File: config.mk
export PLATFORM = asap7
export DESIGN_NAME = vga_box_bouncer
export DESIGN_NICKNAME = d
export VERILOG_FILES = /design/src/rtl/vga_box_pkg.sv /design/src/rtl/vga_box_bouncer_motion.sv /design/src/rtl/vga_box_bouncer.sv
export SDC_FILE = /design/constraint.sdc
export NUM_CORES = 1
export LEC_CHECK = 0
export ABC_AREA = 1
export BUFFER_PORTS_ARGS = -buffer_cell BUFx2_ASAP7_75t_R
export CELL_PAD_IN_SITES_DETAIL_PLACEMENT = 1
export CELL_PAD_IN_SITES_GLOBAL_PLACEMENT = 1
export CORE_MARGIN = 0.5
export CORE_UTILIZATION = 29
export CORNER = BC
export CTS_CLUSTER_DIAMETER = 30
export DETAILED_ROUTE_END_ITERATION = 10
export PLACE_DENSITY = 0.65
export SLEW_MARGIN = 20
export SYNTH_ARGS = -nofsm -noshare
export SYNTH_HDL_FRONTEND = slang
export SYNTH_SLANG_ARGS = --single-unit
File: constraint.sdc
# times in ps, capacitances in fF
create_clock -name clk -period 720 [get_ports clk]
set_clock_uncertainty 15 [all_clocks]
set_input_delay 72 -clock clk [delete_from_list [all_inputs] [get_ports clk]]
set_output_delay 72 -clock clk [all_outputs]
set_load 3 [all_outputs]
File: src/rtl/vga_box_pkg.sv
// Shared constants, palette and the per-axis reflection step for the box bouncer.
package vga_box_pkg;

  localparam int H_RES_DEF = 640;
  localparam int V_RES_DEF = 480;

  localparam logic DIR_POS = 1'b0;
  localparam logic DIR_NEG = 1'b1;

  localparam logic [5:0] PALETTE [4] = '{6'b111111, 6'b110000, 6'b001100, 6'b111100};
  localparam logic [5:0] BORDER_COLOUR = 6'b000011;

  typedef struct packed {
    logic [9:0] pos;
    logic       dir;
    logic       hit;
  } axis_step_t;

  // All arithmetic is 11 bits wide so pos+size+speed can exceed the screen without wrapping.
  function automatic axis_step_t axis_step(input logic [9:0]  pos,
                                           input logic        dir,
                                           input logic [10:0] spd,
                                           input logic [10:0] res,
                                           input logic [10:0] size);
    axis_step_t  r;
    logic [10:0] pos_w;
    pos_w = {1'b0, pos};
    r.pos = pos;
    r.dir = dir;
    r.hit = 1'b0;
    if (spd != 11'd0) begin
      if (dir == DIR_POS) begin
        if (pos_w + size + spd >= res) begin
          r.pos = 10'(res - size);
          r.dir = DIR_NEG;
          r.hit = 1'b1;
        end else begin
          r.pos = 10'(pos_w + spd);
        end
      end else begin
        if (pos_w < spd) begin
          r.pos = '0;
          r.dir = DIR_POS;
          r.hit = 1'b1;
        end else begin
          r.pos = 10'(pos_w - spd);
        end
      end
    end
    return r;
  endfunction

endpackage

File: src/rtl/vga_box_bouncer_motion.sv
// Position, direction and colour index of one box; advances only on update.
module vga_box_motion
  import vga_box_pkg::*;
#(
  parameter int         H_RES    = H_RES_DEF,
  parameter int         V_RES    = V_RES_DEF,
  parameter int         BOX_SIZE = 64,
  parameter int         SPEED_W  = 4,
  parameter logic [9:0] X_INIT   = 10'd0,
  parameter logic [9:0] Y_INIT   = 10'd0,
  parameter logic       DX_INIT  = DIR_POS,
  parameter logic       DY_INIT  = DIR_POS,
  parameter logic [1:0] COL_INIT = 2'd0
) (
  input  logic               clk,
  input  logic               rst_n,
  input  logic               update,
  input  logic [SPEED_W-1:0] speed,
  output logic [9:0]         x,
  output logic [9:0]         y,
  output logic [1:0]         colour,
  output logic               bounced
);

  logic       dx;
  logic       dy;
  axis_step_t step_x;
  axis_step_t step_y;

  always_comb begin
    step_x = axis_step(x, dx, 11'(speed), 11'(H_RES), 11'(BOX_SIZE));
    step_y = axis_step(y, dy, 11'(speed), 11'(V_RES), 11'(BOX_SIZE));
  end

  // A corner hit reflects both axes but still counts as a single bounce.
  assign bounced = update & (step_x.hit | step_y.hit);

  always_ff @(posedge clk or negedge rst_n) begin
    if (!rst_n) begin
      x      <= X_INIT;
      y      <= Y_INIT;
      dx     <= DX_INIT;
      dy     <= DY_INIT;
      colour <= COL_INIT;
    end else if (update) begin
      x  <= step_x.pos;
      y  <= step_y.pos;
      dx <= step_x.dir;
      dy <= step_y.dir;
      if (step_x.hit | step_y.hit) colour <= colour + 2'd1;
    end
  end

endmodule

File: src/rtl/vga_box_bouncer.sv
// Bouncing-box overlay: frame tick and divider, per-box motion, priority pixel mux
// and registered outputs with sync lines delayed to match the pixel latency.
module vga_box_bouncer
  import vga_box_pkg::*;
#(
  parameter int H_RES     = H_RES_DEF,
  parameter int V_RES     = V_RES_DEF,
  parameter int BOX_SIZE  = 64,
  parameter int NUM_BOXES = 2,
  parameter int FRAME_DIV = 1,
  parameter int BORDER    = 2,
  parameter int SPEED_W   = 4
) (
  input  logic               clk,
  input  logic               rst_n,
  input  logic               hsync_in,
  input  logic               vsync_in,
  input  logic               video_active,
  input  logic [9:0]         pix_x,
  input  logic [9:0]         pix_y,
  input  logic [SPEED_W-1:0] speed,
  input  logic               pause,
  output logic [5:0]         rgb,
  output logic               hsync_out,
  output logic               vsync_out,
  output logic               bounce
);

  localparam logic [3:0] DIV_LAST = 4'(FRAME_DIV - 1);

  logic                 vsync_d;
  logic                 tick;
  logic                 update;
  logic [3:0]           div_cnt;
  logic [9:0]           box_x   [NUM_BOXES];
  logic [9:0]           box_y   [NUM_BOXES];
  logic [1:0]           box_col [NUM_BOXES];
  logic [NUM_BOXES-1:0] box_bounced;
  logic [NUM_BOXES-1:0] in_box;
  logic                 in_border;
  logic [5:0]           rgb_next;

  assign tick   = vsync_in & ~vsync_d;
  assign update = tick & ~pause & (div_cnt == DIV_LAST);

  // Ticks seen while paused are dropped; the divider simply holds.
  always_ff @(posedge clk or negedge rst_n) begin
    if (!rst_n) begin
      vsync_d <= 1'b0;
      div_cnt <= '0;
    end else begin
      vsync_d <= vsync_in;
      if (tick & ~pause) div_cnt <= (div_cnt == DIV_LAST) ? 4'd0 : div_cnt + 4'd1;
    end
  end

  for (genvar i = 0; i < NUM_BOXES; i++) begin : g_box
    vga_box_motion #(
      .H_RES    (H_RES),
      .V_RES    (V_RES),
      .BOX_SIZE (BOX_SIZE),
      .SPEED_W  (SPEED_W),
      .X_INIT   (10'(2 * i * BOX_SIZE)),
      .Y_INIT   (10'(i * BOX_SIZE)),
      .DX_INIT  (((i % 2) == 1) ? DIR_NEG : DIR_POS),
      .DY_INIT  (DIR_POS),
      .COL_INIT (2'(i))
    ) u_motion (
      .clk     (clk),
      .rst_n   (rst_n),
      .update  (update),
      .speed   (speed),
      .x       (box_x[i]),
      .y       (box_y[i]),
      .colour  (box_col[i]),
      .bounced (box_bounced[i])
    );

    assign in_box[i] = ({1'b0, pix_x} >= {1'b0, box_x[i]}) &&
                       ({1'b0, pix_x} <  {1'b0, box_x[i]} + 11'(BOX_SIZE)) &&
                       ({1'b0, pix_y} >= {1'b0, box_y[i]}) &&
                       ({1'b0, pix_y} <  {1'b0, box_y[i]} + 11'(BOX_SIZE));
  end

  assign in_border = (pix_x < 10'(BORDER)) || (pix_x >= 10'(H_RES - BORDER)) ||
                     (pix_y < 10'(BORDER)) || (pix_y >= 10'(V_RES - BORDER));

  // Walk from the highest index down so the lowest-index box wins.
  always_comb begin
    rgb_next = '0;
    if (video_active) begin
      if (in_border) rgb_next = BORDER_COLOUR;
      for (int i = NUM_BOXES - 1; i >= 0; i--) begin
        if (in_box[i]) rgb_next = PALETTE[box_col[i]];
      end
    end
  end

  always_ff @(posedge clk or negedge rst_n) begin
    if (!rst_n) begin
      rgb       <= '0;
      hsync_out <= 1'b0;
      vsync_out <= 1'b0;
      bounce    <= 1'b0;
    end else begin
      rgb       <= rgb_next;
      hsync_out <= hsync_in;
      vsync_out <= vsync_in;
      bounce    <= |box_bounced;
    end
  end

endmodule

==> results by stage, run 1 <==
Run status:
- The run finished with clean final reports.

Place:
- Once detailed placement completed, the half-perimeter wirelength came to 1980 um.
- Counting tap cells, the placed design contains a total of 1106 instances.
- The global placer's final weighted congestion is 0.548.
- The number of port buffers is 38.

Worst setup path:
- At the worst endpoint, the required time is 738 ps.
- The capture point of the critical path is g_box[1].u_motion.colour[0].
- The critical path starts at speed[2].
- The kind of end point of the critical path is a flop.
- Together, buffers and inverters on the worst path number 3.
- The category of cells accounting for the largest share of critical-path delay is compound AO/OA/AOI/OAI gates.
- The cell depth of the worst setup path is 14.
- The worst setup path category is in -> reg.
- The worst register-to-register path ends at g_box[1].u_motion.colour[0].
- The reg2reg setup slack is 379 ps.
- The slowest stage of the critical path is the XOR2x2_ASAP7_75t_R cell.
- Counting cells, the worst reg-to-reg path comes to 13.
- Traced cell by cell, the critical path runs through BUFx2, XOR2x2, AO21x1, OAI22x1, FAx1, NOR2x1, AO21x1, OA21x2, NOR2x1, INVx1, NAND2x1, INVx1, OAI21x1, XOR2x2.
- The launching element type of the critical path is an input port.
- Data arrives at the worst endpoint at 363 ps.
- In this run the worst path has a maximum fanout of 10.
- The launch instance of the worst register-to-register path is g_box[1].u_motion.x[2].
- The largest single stage delay on the critical path is 38 ps.

STA:
- The final count of hold timing violations is 0.
- The normalized max-slew margin is 0.609.
- Static timing analysis puts the maximum clock frequency at 2900 MHz.
- Hold is met by 7.39 ps.
- The final number of setup-violating endpoints is 0.
- Of the available clock period, the critical path in the final layout requires 0.478.
- For the pin with the worst max-slew slack, the measured transition is 125 ps.
- For the finished layout, the period the worst path requires is 344 ps.
- The sum of negative setup slack is 0 ps.
- Setup repair after global routing left no endpoint under its margin.
- The max-slew violation count is 0.

Route:
- The detailed-routed wire length on M3 is 1200 um.
- Dividing the detail-routed wire length by the instance count gives 2.16 um.
- The wire length reported by the detailed router is 2420 um.
- The highest metal layer with signal wires is M5.
- The number of vias per cell is 6.71.
- The M4 wire length is 117 um.
- The M2 routed wirelength after detailed routing is 1060 um.
- Across all layers, the routed design uses 7534 vias.
- The initial DRC count is 111.
- In this run the remaining antenna-violating nets after routing total 0.
- The pre-antenna-repair detailed-routing pass consisted of 3 iterations.
- The remaining routing DRC violations is 0.

Clock network:
- The clock tree root buffer cell is BUFx4_ASAP7_75t_R.
- After clock tree synthesis, the clock-pin slew on the worst setup and hold paths is 16 ps.
- Clock tree synthesis found a total of 58 sinks.
- No sink is reached through more buffers than the 2 on the longest clock path.
- In this run, post-CTS repair resized a total of 0 instances.
- The TritonCTS clock tree is built.
- The number of clock buffers added by TritonCTS is 9.
- The level count of the clock H-tree is 3.
- The number of setup buffers added after CTS is 0.
- The quantity of hold-fixing buffers added after cts is 0.
- The later pin in the worst-skew pair is clocked with a latency of 48 ps.

Logic synthesis:
- The post-synthesis simple-gate area fraction is 0.316.
- The average size of a mapped cell is 0.117 um^2.
- The post-synthesis xor/xnor area fraction is 0.105.
- The count of warnings emitted by yosys is 1.
- The number of standard cells after synthesis is 917.
- The post-synthesis sequential element count is 58.
- By area, the combinational part of the netlist is dominated by simple AND/OR/NAND/NOR gates.
- The post-synthesis compound-gate area fraction is 0.231.
- The cell area that synthesis handed to floorplanning was 108 um^2.
- The sequential-to-total area share from yosys stat is 0.204.
- Of the total synthesized cell area, the portion taken by full adders, half adders and majority gates is 0.0450.
- Counting distinct cell types in the post-synthesis netlist gives 45.

Floorplan:
- The row count is 71.
- The die is 20.3 um tall.
- The core box area is 369 um^2.
- The initial cell density of the core is 0.292.
- The total die area is 411 um^2.
- The floorplan step set the die width to 20.3 um.
- 39 I/O pins were placed.

Power:
- Of the total power, combinational logic draws 0.592.
- The clock power share is 0.139.
- The power spent charging and discharging nets is 0.365 mW.
- The total power per unit cell area is 6830 mW/mm^2.
- The leakage power figure is 72.1 nW.
- The cell-internal power is 0.420 mW.
- The power share of the sequential group is 0.268.
- The fraction of power spent switching nets is 0.465.
- The maximum vdd drop is 0.00147 V.
- The overall power of the completed layout is 0.785 mW.

Global route:
- After global routing the overflow that remains totals 0.
- The total global routing track utilization is 0.0734.
- Entering global routing, the biggest net connects 44 pins.
- The first-pass GRT wire length is 3790 um.
- The via count of the first global-routing pass is 7230.

Finish:
- The number of fill cells in the layout is 2158.
- The final layout net count is 1021.
- The count of non-filler cells in the finished layout is 1122.
- The number of antenna repair diodes is 0.
- The proportion of layout cells with a drive suffix above 1 is 0.255.
- From synthesis to final layout, the design area changed by 6.66%.

Min path:
- The path type of the worst min-delay path is in -> reg.

Flow run:
- The reported max-cap violation count is 0.
[cell type report]
class	instances	area, um^2	share of cell area
multi-input combinational	671	75.1	0.654
sequential	58	22.0	0.191
inverter	136	6.23	0.0542
tap	142	4.14	0.0361
timing repair buffer	41	3.03	0.0264
tie	58	2.54	0.0221
clock buffer	13	1.63	0.0142
clock inverter	3	0.233	0.00203
[layer usage]
layer | GRT usage | up-vias
M7 | 0 | -
M4 | 0.0110 | 34
M5 | 0.0160 | 0
M1 | - | 2935
M6 | 0 | 0
M2 | 0.179 | 4336
M3 | 0.149 | 229
[cell families after synthesis]
group / Yosys count
other: 1
XOR/XNOR: 70
flip-flops: 58
buffers and inverters: 187
AO/OA/AOI/OAI: 220
AND/OR/NAND/NOR: 353
adder cells (fa/ha/maj): 28
[flip-flops by register name, summed over array words and instances (netlist names)]
register and count:
g_box.u_motion.dy 2, hsync_out 1, rgb 3, g_box.u_motion.x 20
g_box.u_motion.y 20, div_cnt 4, vsync_out 1, g_box.u_motion.colour 4
bounce 1, g_box.u_motion.dx 2
[synth_stat cells (all sizes together)]
cell type,instances,share of area
BUF,51,0.041
AO221,2,0.0027
NAND2,131,0.11
NOR2,104,0.087
AND3,18,0.015
DFFASRHQN,58,0.20
OA21,23,0.022
OA22,9,0.012
AOI21,55,0.060
OR5,1,0.0011
OR3,1,0.00081
AOI22,14,0.019
MAJ,12,0.015
AOI211,2,0.0032
INV,136,0.058
OAI22,6,0.0081
OR2,8,0.0065
XOR2,50,0.075
OR4,3,0.0028
OAI21,53,0.057
XNOR2,20,0.030
NOR3,12,0.018
AND5,1,0.0011
NAND3,18,0.028
AO21,54,0.044
AND2,49,0.040
AND4,7,0.0066
AOI221,1,0.0019
OA211,1,0.0011
FA,16,0.030
TIEHI,1,0.00041
[layout by cell type (no fill, tap or decap), drive strengths merged, types with 2 or more instances in the layout]
master / instances
AO21: 54
OR2: 8
FA: 16
AND3: 18
AOI21: 55
AOI211: 2
NAND3: 18
XOR2: 50
AOI22: 14
NOR2: 104
OA22: 9
NOR3: 12
AO221: 2
AND4: 7
BUF: 54
DFFASRHQN: 58
INV: 139
AND2: 49
OAI22: 6
MAJ: 12
OR4: 3
OA21: 23
OAI21: 53
TIEHI: 58
NAND2: 131
XNOR2: 20
[per-stage QoR]
stage	util	setup slack (ps)	instance area, um^2
global route	0.312	364	115
detailed placement	0.307	328	113
global placement	0.307	332	113
finish	0.312	376	115
CTS	0.312	376	115
floorplan	-	386	110
[power by group through the flow]
stage               clock [mW]  combinational [mW]  sequential [mW]
floorplan                    0               0.465            0.173
global placement             0               0.463            0.214
detailed placement           0               0.466            0.214
CTS                      0.111               0.467            0.211
global route             0.115               0.487            0.215
finish                   0.109               0.465            0.211
[worst min path at each step]
stage	endpoint	depth (start not counted)	slack, ps	from
final	hsync_out	1	7	hsync_in
after global routing	hsync_out	1	3	hsync_in
after CTS	hsync_out	1	4	hsync_in
after detailed placement	g_box[1].u_motion.dx	1	31	g_box[1].u_motion.dx
after global placement	g_box[1].u_motion.dx	1	31	g_box[1].u_motion.dx
after floorplan	g_box[1].u_motion.dx	1	28	g_box[1].u_motion.dx
Note: power is estimated with default switching activity, not from simulation.
==> inputs of run 2 (changes only) <==
--- a/config.mk
+++ b/config.mk
@@ -5,7 +5,7 @@
 export SDC_FILE = /design/constraint.sdc
 export NUM_CORES = 1
 export LEC_CHECK = 0
-export ABC_AREA = 1
+export ABC_AREA = 0
 export BUFFER_PORTS_ARGS = -buffer_cell BUFx2_ASAP7_75t_R
 export CELL_PAD_IN_SITES_DETAIL_PLACEMENT = 1
 export CELL_PAD_IN_SITES_GLOBAL_PLACEMENT = 1
@@ -14,7 +14,7 @@
 export CORNER = BC
 export CTS_CLUSTER_DIAMETER = 30
 export DETAILED_ROUTE_END_ITERATION = 10
-export PLACE_DENSITY = 0.65
+export PLACE_DENSITY = 0.66
 export SLEW_MARGIN = 20
 export SYNTH_ARGS = -nofsm -noshare
 export SYNTH_HDL_FRONTEND = slang
==> constraint.sdc (replaced) <==
# times in ps, capacitances in fF
create_clock -name clk -period 310 [get_ports clk]
set_clock_uncertainty 15 [all_clocks]
set_input_delay 31 -clock clk [delete_from_list [all_inputs] [get_ports clk]]
set_output_delay 31 -clock clk [all_outputs]
set_load 3 [all_outputs]
==> results by stage, run 2 <==
Run status:
- The run finished with clean final reports.

Clock network:
- TritonCTS built the clock tree.
- After clock tree synthesis, the clock-pin slew on the worst setup and hold paths is 17 ps.
- The number of setup buffers added after CTS is 0.
- The number of buffers created by CTS is 9.
- The insertion delay to the later sink of the worst-skew pair is 48 ps.
- The H-tree was split into 3 levels.
- In this run the clock root is driven by a BUFx4_ASAP7_75t_R.
- For this design, the sink count on the clock tree is 58.
- The clock passes through at most 2 buffers.

Power:
- The fraction of power spent switching nets is 0.412.
- The share of total power dissipated in the clock network is 0.153.
- The share of total power dissipated in sequential elements is 0.265.
- The total power per unit cell area is 16400 mW/mm^2.
- The worst-case IR drop observed on VDD is 0.00270 V.
- The leakage power figure is 64.6 nW.
- For this design the total switching power over the nets is 0.705 mW.
- The share of total power dissipated in combinational logic is 0.582.
- The cell-internal power is 1.01 mW.

Finish:
- In the final layout, the registers with the most flip-flops are g_box.u_motion.x (20), g_box.u_motion.y (20).
- The number of antenna diodes in the final layout is 0.
- Of the cells placed in the final design, the portion with a size suffix greater than 1 is 0.384.
- The library cell used most frequently in the layout, excluding fill and tap cells, is INVx1_ASAP7_75t_R.
- Relative to the synthesized area, the layout overhead comes to 12.2%.
- In the layout the commonest cells are INVx1_ASAP7_75t_R, AO21x1_ASAP7_75t_R, DFFASRHQNx1_ASAP7_75t_R, TIEHIx1_ASAP7_75t_R, BUFx2_ASAP7_75t_R.
- The final layout net count is 901.

Route:
- The detailed-routing iteration count for the pre-antenna-repair pass is 4.
- The remaining antenna violation count is 0.
- In the routed layout, each cell is associated on average with a via count of 7.50.
- The final layout contains routed wiring with a total length of 2270 um.
- The initial DRC count is 158.
- The remaining routing DRC violations is 0.
- For this block, the via count after detailed routing is 7439.
- After detailed routing, the average wire length per cell comes to 2.29 um.

Worst setup path:
- Tracing the worst setup path back leads to its startpoint at g_box[1].u_motion.x[0].
- At the worst endpoint, the required time is 329 ps.
- STA classifies the critical path endpoint as a flop.
- In this run the worst path has a maximum fanout of 4.
- The critical path arrival is 319 ps.
- Traced cell by cell, the critical path runs through INVx1, AND2x2, MAJx2, MAJx2, FAx1, OR3x1, AO21x1, NAND2x1, BUFx3, AO21x1, OA211x2, INVx1, AO21x1.
- On the worst path, the slowest cell contributes a delay of 52 ps.
- The most prevalent standard cell on the critical path is AO21x1_ASAP7_75t_R.
- The critical-path cell with the highest stage delay is DFFASRHQNx1_ASAP7_75t_R.
- The category of cells accounting for the largest share of critical-path delay is compound AO/OA/AOI/OAI gates.
- The critical path contains buffers and inverters numbering 3 combined.
- The worst setup path category is reg -> reg.
- The launch instance of the worst register-to-register path is g_box[1].u_motion.x[0].
- STA classifies the critical path startpoint as a flop.

STA:
- The fmax is 3340 MHz.
- The normalized max-slew margin is 0.753.
- Setup slack closes at 10.4 ps.
- Summed over all failing endpoints, the final setup total negative slack is 0 ps.
- Setup repair after global routing left no endpoint under its margin.
- Counting I/O delays and the setup requirement, the final critical path takes 300 ps.
- The worst-case hold slack is 2.55 ps.
- The final number of setup-violating endpoints is 0.
- The max-slew violation count is 0.
- The final count of hold timing violations is 0.
- The fraction of the cycle the final worst path needs is 0.967.
- The actual transition at the worst max-transition pin is 79.2 ps.

Logic synthesis:
- In the synthesized netlist the async set-or-reset flop fraction comes to 1.00.
- Of the total synthesized cell area, the portion taken by full adders, half adders and majority gates is 0.0690.
- Synthesis produced 750 cells.
- The biggest area contributor in the post-synthesis netlist is DFFASRHQNx1_ASAP7_75t_R.
- The share of synthesized area in the top cell type comes to 0.236.
- Summing every instance area after synthesis gives 93.0 um^2.
- The post-synthesis compound-gate area fraction was 0.327.
- The main combinational cell family by area after synthesis is compound AO/OA/AOI/OAI gates.
- The share of the Yosys chip area taken by registers is 0.236.
- Of the total synthesized cell area, the portion taken by AND, OR, NAND and NOR gates is 0.206.
- In the synthesized netlist the dominant register cell turns out to be DFFASRHQNx1_ASAP7_75t_R.
- Counting flops and latches in the post-synthesis netlist gives 58.
- In the post-synthesis netlist, the biggest area contributors are DFFASRHQNx1_ASAP7_75t_R, AO21x1_ASAP7_75t_R, OA21x2_ASAP7_75t_R, INVx1_ASAP7_75t_R, BUFx2_ASAP7_75t_R.
- Of the total synthesized cell area, the portion taken by XOR and XNOR cells is 0.0673.
- The average size of a mapped cell is 0.124 um^2.
- After synthesis, the most frequently instantiated cells are INVx1_ASAP7_75t_R, AO21x1_ASAP7_75t_R, DFFASRHQNx1_ASAP7_75t_R.
- The count of warnings emitted by yosys is 1.
- The most used standard cell by instance count after synthesis is INVx1_ASAP7_75t_R.
- In this run, distinct cell masters in the synthesized netlist total 48.

Floorplan:
- The core box area is 318 um^2.
- The vertical extent of the die is 18.9 um.
- The number of top-level pins is 39.
- The horizontal extent of the die is 18.9 um.
- The initialized floorplan defines 66 standard-cell rows.
- The die covers 357 um^2.
- The initial cell density of the core is 0.293.

Flow run:
- Across the run, the number of max-cap violations was 0.

Min path:
- The path type of the worst min-delay path is in -> reg.
- The critical hold path startpoint is pause.

Place:
- The worst slack at placement is 12.6 ps.
- The global placer's final weighted congestion is 0.562.
- The HPWL after detailed placement is 1720 um.
- The number of port buffers is 38.

Global route:
- The first-pass GRT wire length is 3600 um.
- In the global route stage, overall resource usage came out at 0.0783.
- The via count of the first global-routing pass came to 7043.
- The sum of overflow across all layers after global routing is 0.
- Entering global routing, the biggest net connects 38 pins.
==> run 2: cell types whose count changed after synthesis, sizes merged, moves of 16 or more <==
cell   previous run  this run
OR2               8        24
NAND2           131        25
OA211             1        23
AO32              0        19
AO22              0        22
XOR2             50        17
AO221             2        18
AOI21            55        18
OA21             23        42
INV             136        87
OAI21            53        18
NOR2            104        32
OR3               1        20
==> run 2: repair_timing <==
item                       in CTS  in global routing
hold endpoints to repair       25                  0
setup endpoints to repair       0                  0
hold buffers                   13                  0
resized for setup               0                  0
==> run 2: worst paths after layout <==
check / end / slack, ps / cells past startpoint
worst max-delay path: g_box[1].u_motion.x[5] / 10 / 13
worst min-delay path: div_cnt[1] / 3 / 4
worst max register to register: g_box[1].u_motion.x[5] / 10 / 13
worst min register to register: g_box[1].u_motion.x[2] / 34 / 1
max in group asynchronous: g_box[0].u_motion.x[7] / 219 / 5
min in group asynchronous: g_box[1].u_motion.y[6] / 6 / 4
==> run 2: layout make-up <==
type,count,area [um^2]
timing repair buffer,99,7.98
multi-input combinational,542,62.2
tap,132,3.85
inverter,87,3.85
clock inverter,3,0.233
clock buffer,13,1.68
sequential,58,22.0
tie,58,2.54
fill,1850,213
==> run 2: cells by family after synthesis <==
logic type | count (synthesis)
AOI/OAI and AO/OA | 256
and+or+nand+nor | 207
buffers and inverters | 149
DFF | 58
adders and majority gates | 40
xor gates and xnor gates | 39
other | 1
==> run 2: power by group through the flow <==
stage               Sequential (mW)  Clock, mW  Combinational [mW]
floorplan                     0.422          0               0.896
global placement              0.460          0               0.985
detailed placement            0.461          0               0.992
CTS                           0.454      0.265               0.998
global route                  0.462      0.274                1.04
finish                        0.453      0.262               0.997
==> run 2: layer usage <==
| metal | track usage | vias to the layer above | wire, um |
|---|---|---|---|
| M7 | 0 | - | 0 |
| M2 | 0.188 | 4344 | 984 |
| M3 | 0.163 | 258 | 1150 |
| M1 | - | 2800 | - |
| M4 | 0.0128 | 37 | 99 |
| M6 | 0 | 0 | 0 |
| M5 | 0.0150 | 0 | 31 |
==> run 2: through the flow <==
stage	cells	util	instance area [um^2]	power, mW
after global routing	992	0.329	104	1.78
after floorplan	807	-	95.5	1.32
after CTS	992	0.329	104	1.72
after detailed placement	963	0.320	101	1.45
after global placement	963	0.320	101	1.44
final	992	0.329	104	1.71
==> run 2: tightest hold or removal path: stages <==
cell	delay, ps
BUFx2_ASAP7_75t_R	11
OR3x1_ASAP7_75t_R	16
OAI21x1_ASAP7_75t_R	7
AND2x2_ASAP7_75t_R	13
==> inputs of run 3 (changes only) <==
--- a/config.mk
+++ b/config.mk
@@ -6,7 +6,8 @@
 export NUM_CORES = 1
 export LEC_CHECK = 0
 export ABC_AREA = 0
-export BUFFER_PORTS_ARGS = -buffer_cell BUFx2_ASAP7_75t_R
+export BUFFER_PORTS_ARGS = -buffer_cell BUFx4_ASAP7_75t_R
+export CAP_MARGIN = 20
 export CELL_PAD_IN_SITES_DETAIL_PLACEMENT = 1
 export CELL_PAD_IN_SITES_GLOBAL_PLACEMENT = 1
 export CORE_MARGIN = 0.5
==> results by stage, run 3 (synthesis results as in run 2) <==
Run status:
- The flow ran to the end, and the final reports show no timing, DRC or antenna violations.

Worst setup path:
- The worst register-to-register path has a setup slack of 9 ps.
- The endpoint identified for the worst register-to-register timing path is g_box[1].u_motion.y[6].
- The critical path arrival is 319 ps.
- STA puts the critical path data required time at 328 ps.
- The highest net fanout along the worst path is 8.
- The worst setup path category is reg -> reg.
- The worst setup path is launched from a flop.
- The number of cells on the worst reg-to-reg path is 12.
- The launch instance of the worst register-to-register path is g_box[1].u_motion.y[0].
- The kind of end point of the critical path is a flop.

Power:
- VDD sags by at most 0.00250 V.
- In this run the static leakage power is 65.6 nW.
- The total power per unit cell area is 16500 mW/mm^2.

Route:
- The wire length reported by the detailed router is 2210 um.
- The initial DRC count is 227.
- Signal routing reaches up to M5.
- Summed over all nets, wire length on M4 after detailed routing comes to 114 um.
- The remaining routing DRC violations is 0.
- The detailed router placed 7297 vias in this run.
- In the routed layout, each cell is associated on average with a via count of 7.44.
- The first detailed-routing pass ran for 4 iterations.
- Dividing the detail-routed wire length by the instance count gives 2.25 um.
- The detailed-routed wire length on M3 is 1120 um.
- The M2 routed wirelength after detailed routing is 949 um.
- The remaining antenna violation count is 0.

STA:
- The final count of hold timing violations was 0.
- At the pin with the least slew margin, the transition time is 126 ps.
- The shortest period the worst path allows is 301 ps.
- The fraction of the cycle the final worst path needs is 0.970.
- Setup violations remaining at the end of the flow were counted as 0.
- The sum of negative setup slack is 0 ps.
- Timing would allow up to 3330 MHz.
- The normalized max-slew margin is 0.606.
- Setup repair after global routing left no endpoint under its margin.
- The max-slew violation count is 0.

Finish:
- The final layout net count is 891.
- Compared with the post-synthesis result, the final layout area differs by 12.8%.
- The most common cell after layout, fill and taps aside is INVx1_ASAP7_75t_R.
- Of the cells placed in the final design, the portion with a size suffix greater than 1 is 0.376.
- The layout has 1809 filler cells.
- The repair_antennas step left the layout with diodes totalling 0.
- The footprint of the flip-flops and latches is 22.0 um^2.
- In the layout the commonest cells are INVx1_ASAP7_75t_R, AO21x1_ASAP7_75t_R, DFFASRHQNx1_ASAP7_75t_R, TIEHIx1_ASAP7_75t_R, BUFx4_ASAP7_75t_R.
- The count of non-filler cells in the finished layout is 981.
- Summing all multi-input logic gate instances after layout gives 62.2 um^2.
- In the final layout, the registers with the most flip-flops are g_box.u_motion.x (20), g_box.u_motion.y (20).

Global route:
- The largest net degree at the start of global routing is 59.
- The via count of the first global-routing pass is 6963.
- The total global routing track utilization is 0.0758.
- Summed over all layers, the global routing overflow is 0.
- The first global-routing pass estimated 3490 um of wire.

Place:
- In this run the tool buffered the top-level ports with 38 buffer cells.
- The cell count after placement is 957.
- The congestion estimate from routability-driven global placement came to 0.548.
- Once detailed placement completed, the half-perimeter wirelength came to 1680 um.

Clock network:
- The quantity of hold-fixing buffers added after cts is 9.
- In this run the deepest clock path goes through 2 buffers.
- The tree is rooted in a BUFx4_ASAP7_75t_R.
- Counting the buffers created by CTS gives 9.
- The tree built by TritonCTS fans out to 58 sinks.
- Once the clock tree was built, the resizer swapped 0 gates to a different size.
- Post-CTS timing repair inserted 0 buffers for setup.
- The insertion delay to the later sink of the worst-skew pair is 47 ps.
- The level count of the clock H-tree is 3.
- TritonCTS built the clock tree.
- The clock-pin slew on the worst setup and hold paths is 16 ps.

Floorplan:
- In this run the count of I/O pins placed on the die edge is 39.
- The total die area is 357 um^2.
- In this run the core area contains 66 standard-cell rows.
- The horizontal extent of the die is 18.9 um.
- For this configuration, the core starts out at a cell density of 0.293.
- The floorplan step defined a core boundary enclosing 318 um^2.
- The vertical extent of the die is 18.9 um.

Min path:
- The path type of the worst min-delay path is in -> async.

Flow run:
- Across the run, the number of max-cap violations was 0.
## run 3: cell types whose count changed in the layout (fill, tap and decap cells not counted), sizes merged
cell and change:
INV -3, BUF -8
## run 3: where the power goes
| group | total (mW) | internal [mW] | switching (mW) |
|---|---|---|---|
| registers | 0.453 | 0.341 | 0.113 |
| clock network | 0.278 | 0.167 | 0.112 |
| logic | 1.00 | 0.532 | 0.469 |
| total | 1.73 | 1.04 | 0.693 |
## run 3: stage by stage
stage | worst slack, ps | hold slack, ps | power [mW] | utilization | instance area (um^2)
floorplan | 15.2 | -9.79 | 1.32 | - | 95.5
CTS | 10.6 | 0.581 | 1.74 | 0.330 | 105
global placement | 14.8 | 22.2 | 1.45 | 0.322 | 102
finish | 9.37 | 0.510 | 1.73 | 0.330 | 105
global route | 1.76 | 0.523 | 1.80 | 0.330 | 105
detailed placement | 9.37 | 22.3 | 1.46 | 0.322 | 102
## run 3: metal layers
metal	vias up	track usage
M1	2779	-
M2	4215	0.183
M3	269	0.156
M4	34	0.0112
M5	0	0.0163
M6	0	0
M7	-	0
## run 3: final cells by class
class / count / area share
Timing Repair Buffer: 89 / 0.0799
Tie cell: 58 / 0.0242
Sequential cell: 58 / 0.210
Inverter: 87 / 0.0367
Multi-Input combinational cell: 542 / 0.593
Clock buffer: 15 / 0.0195
Tap cell: 132 / 0.0367
## run 3: worst max-delay path by stage
| stage | cells after the start | from | slack, ps | endpoint |
|---|---|---|---|---|
| floorplan | 10 | g_box[0].u_motion.x[0] | 15 | g_box[0].u_motion.colour[1] |
| finish | 12 | g_box[1].u_motion.y[0] | 9 | g_box[1].u_motion.y[6] |
| global route | 12 | g_box[1].u_motion.y[0] | 2 | g_box[1].u_motion.y[4] |
| CTS | 12 | g_box[1].u_motion.y[0] | 11 | g_box[1].u_motion.y[6] |
| global placement | 12 | g_box[1].u_motion.y[0] | 15 | g_box[1].u_motion.y[4] |
| detailed placement | 12 | speed[0] | 9 | g_box[1].u_motion.colour[0] |
## run 3: worst max-delay path, cell delays in order, from the launching register on
cell	delay [ps]
DFFASRHQNx1_ASAP7_75t_R	51
INVx1_ASAP7_75t_R	11
AND2x2_ASAP7_75t_R	18
FAx1_ASAP7_75t_R	15
INVx1_ASAP7_75t_R	17
MAJx2_ASAP7_75t_R	24
OA211x2_ASAP7_75t_R	28
OAI21x1_ASAP7_75t_R	15
AND3x1_ASAP7_75t_R	23
BUFx3_ASAP7_75t_R	20
AO32x1_ASAP7_75t_R	19
AND3x1_ASAP7_75t_R	18
AO21x1_ASAP7_75t_R	12
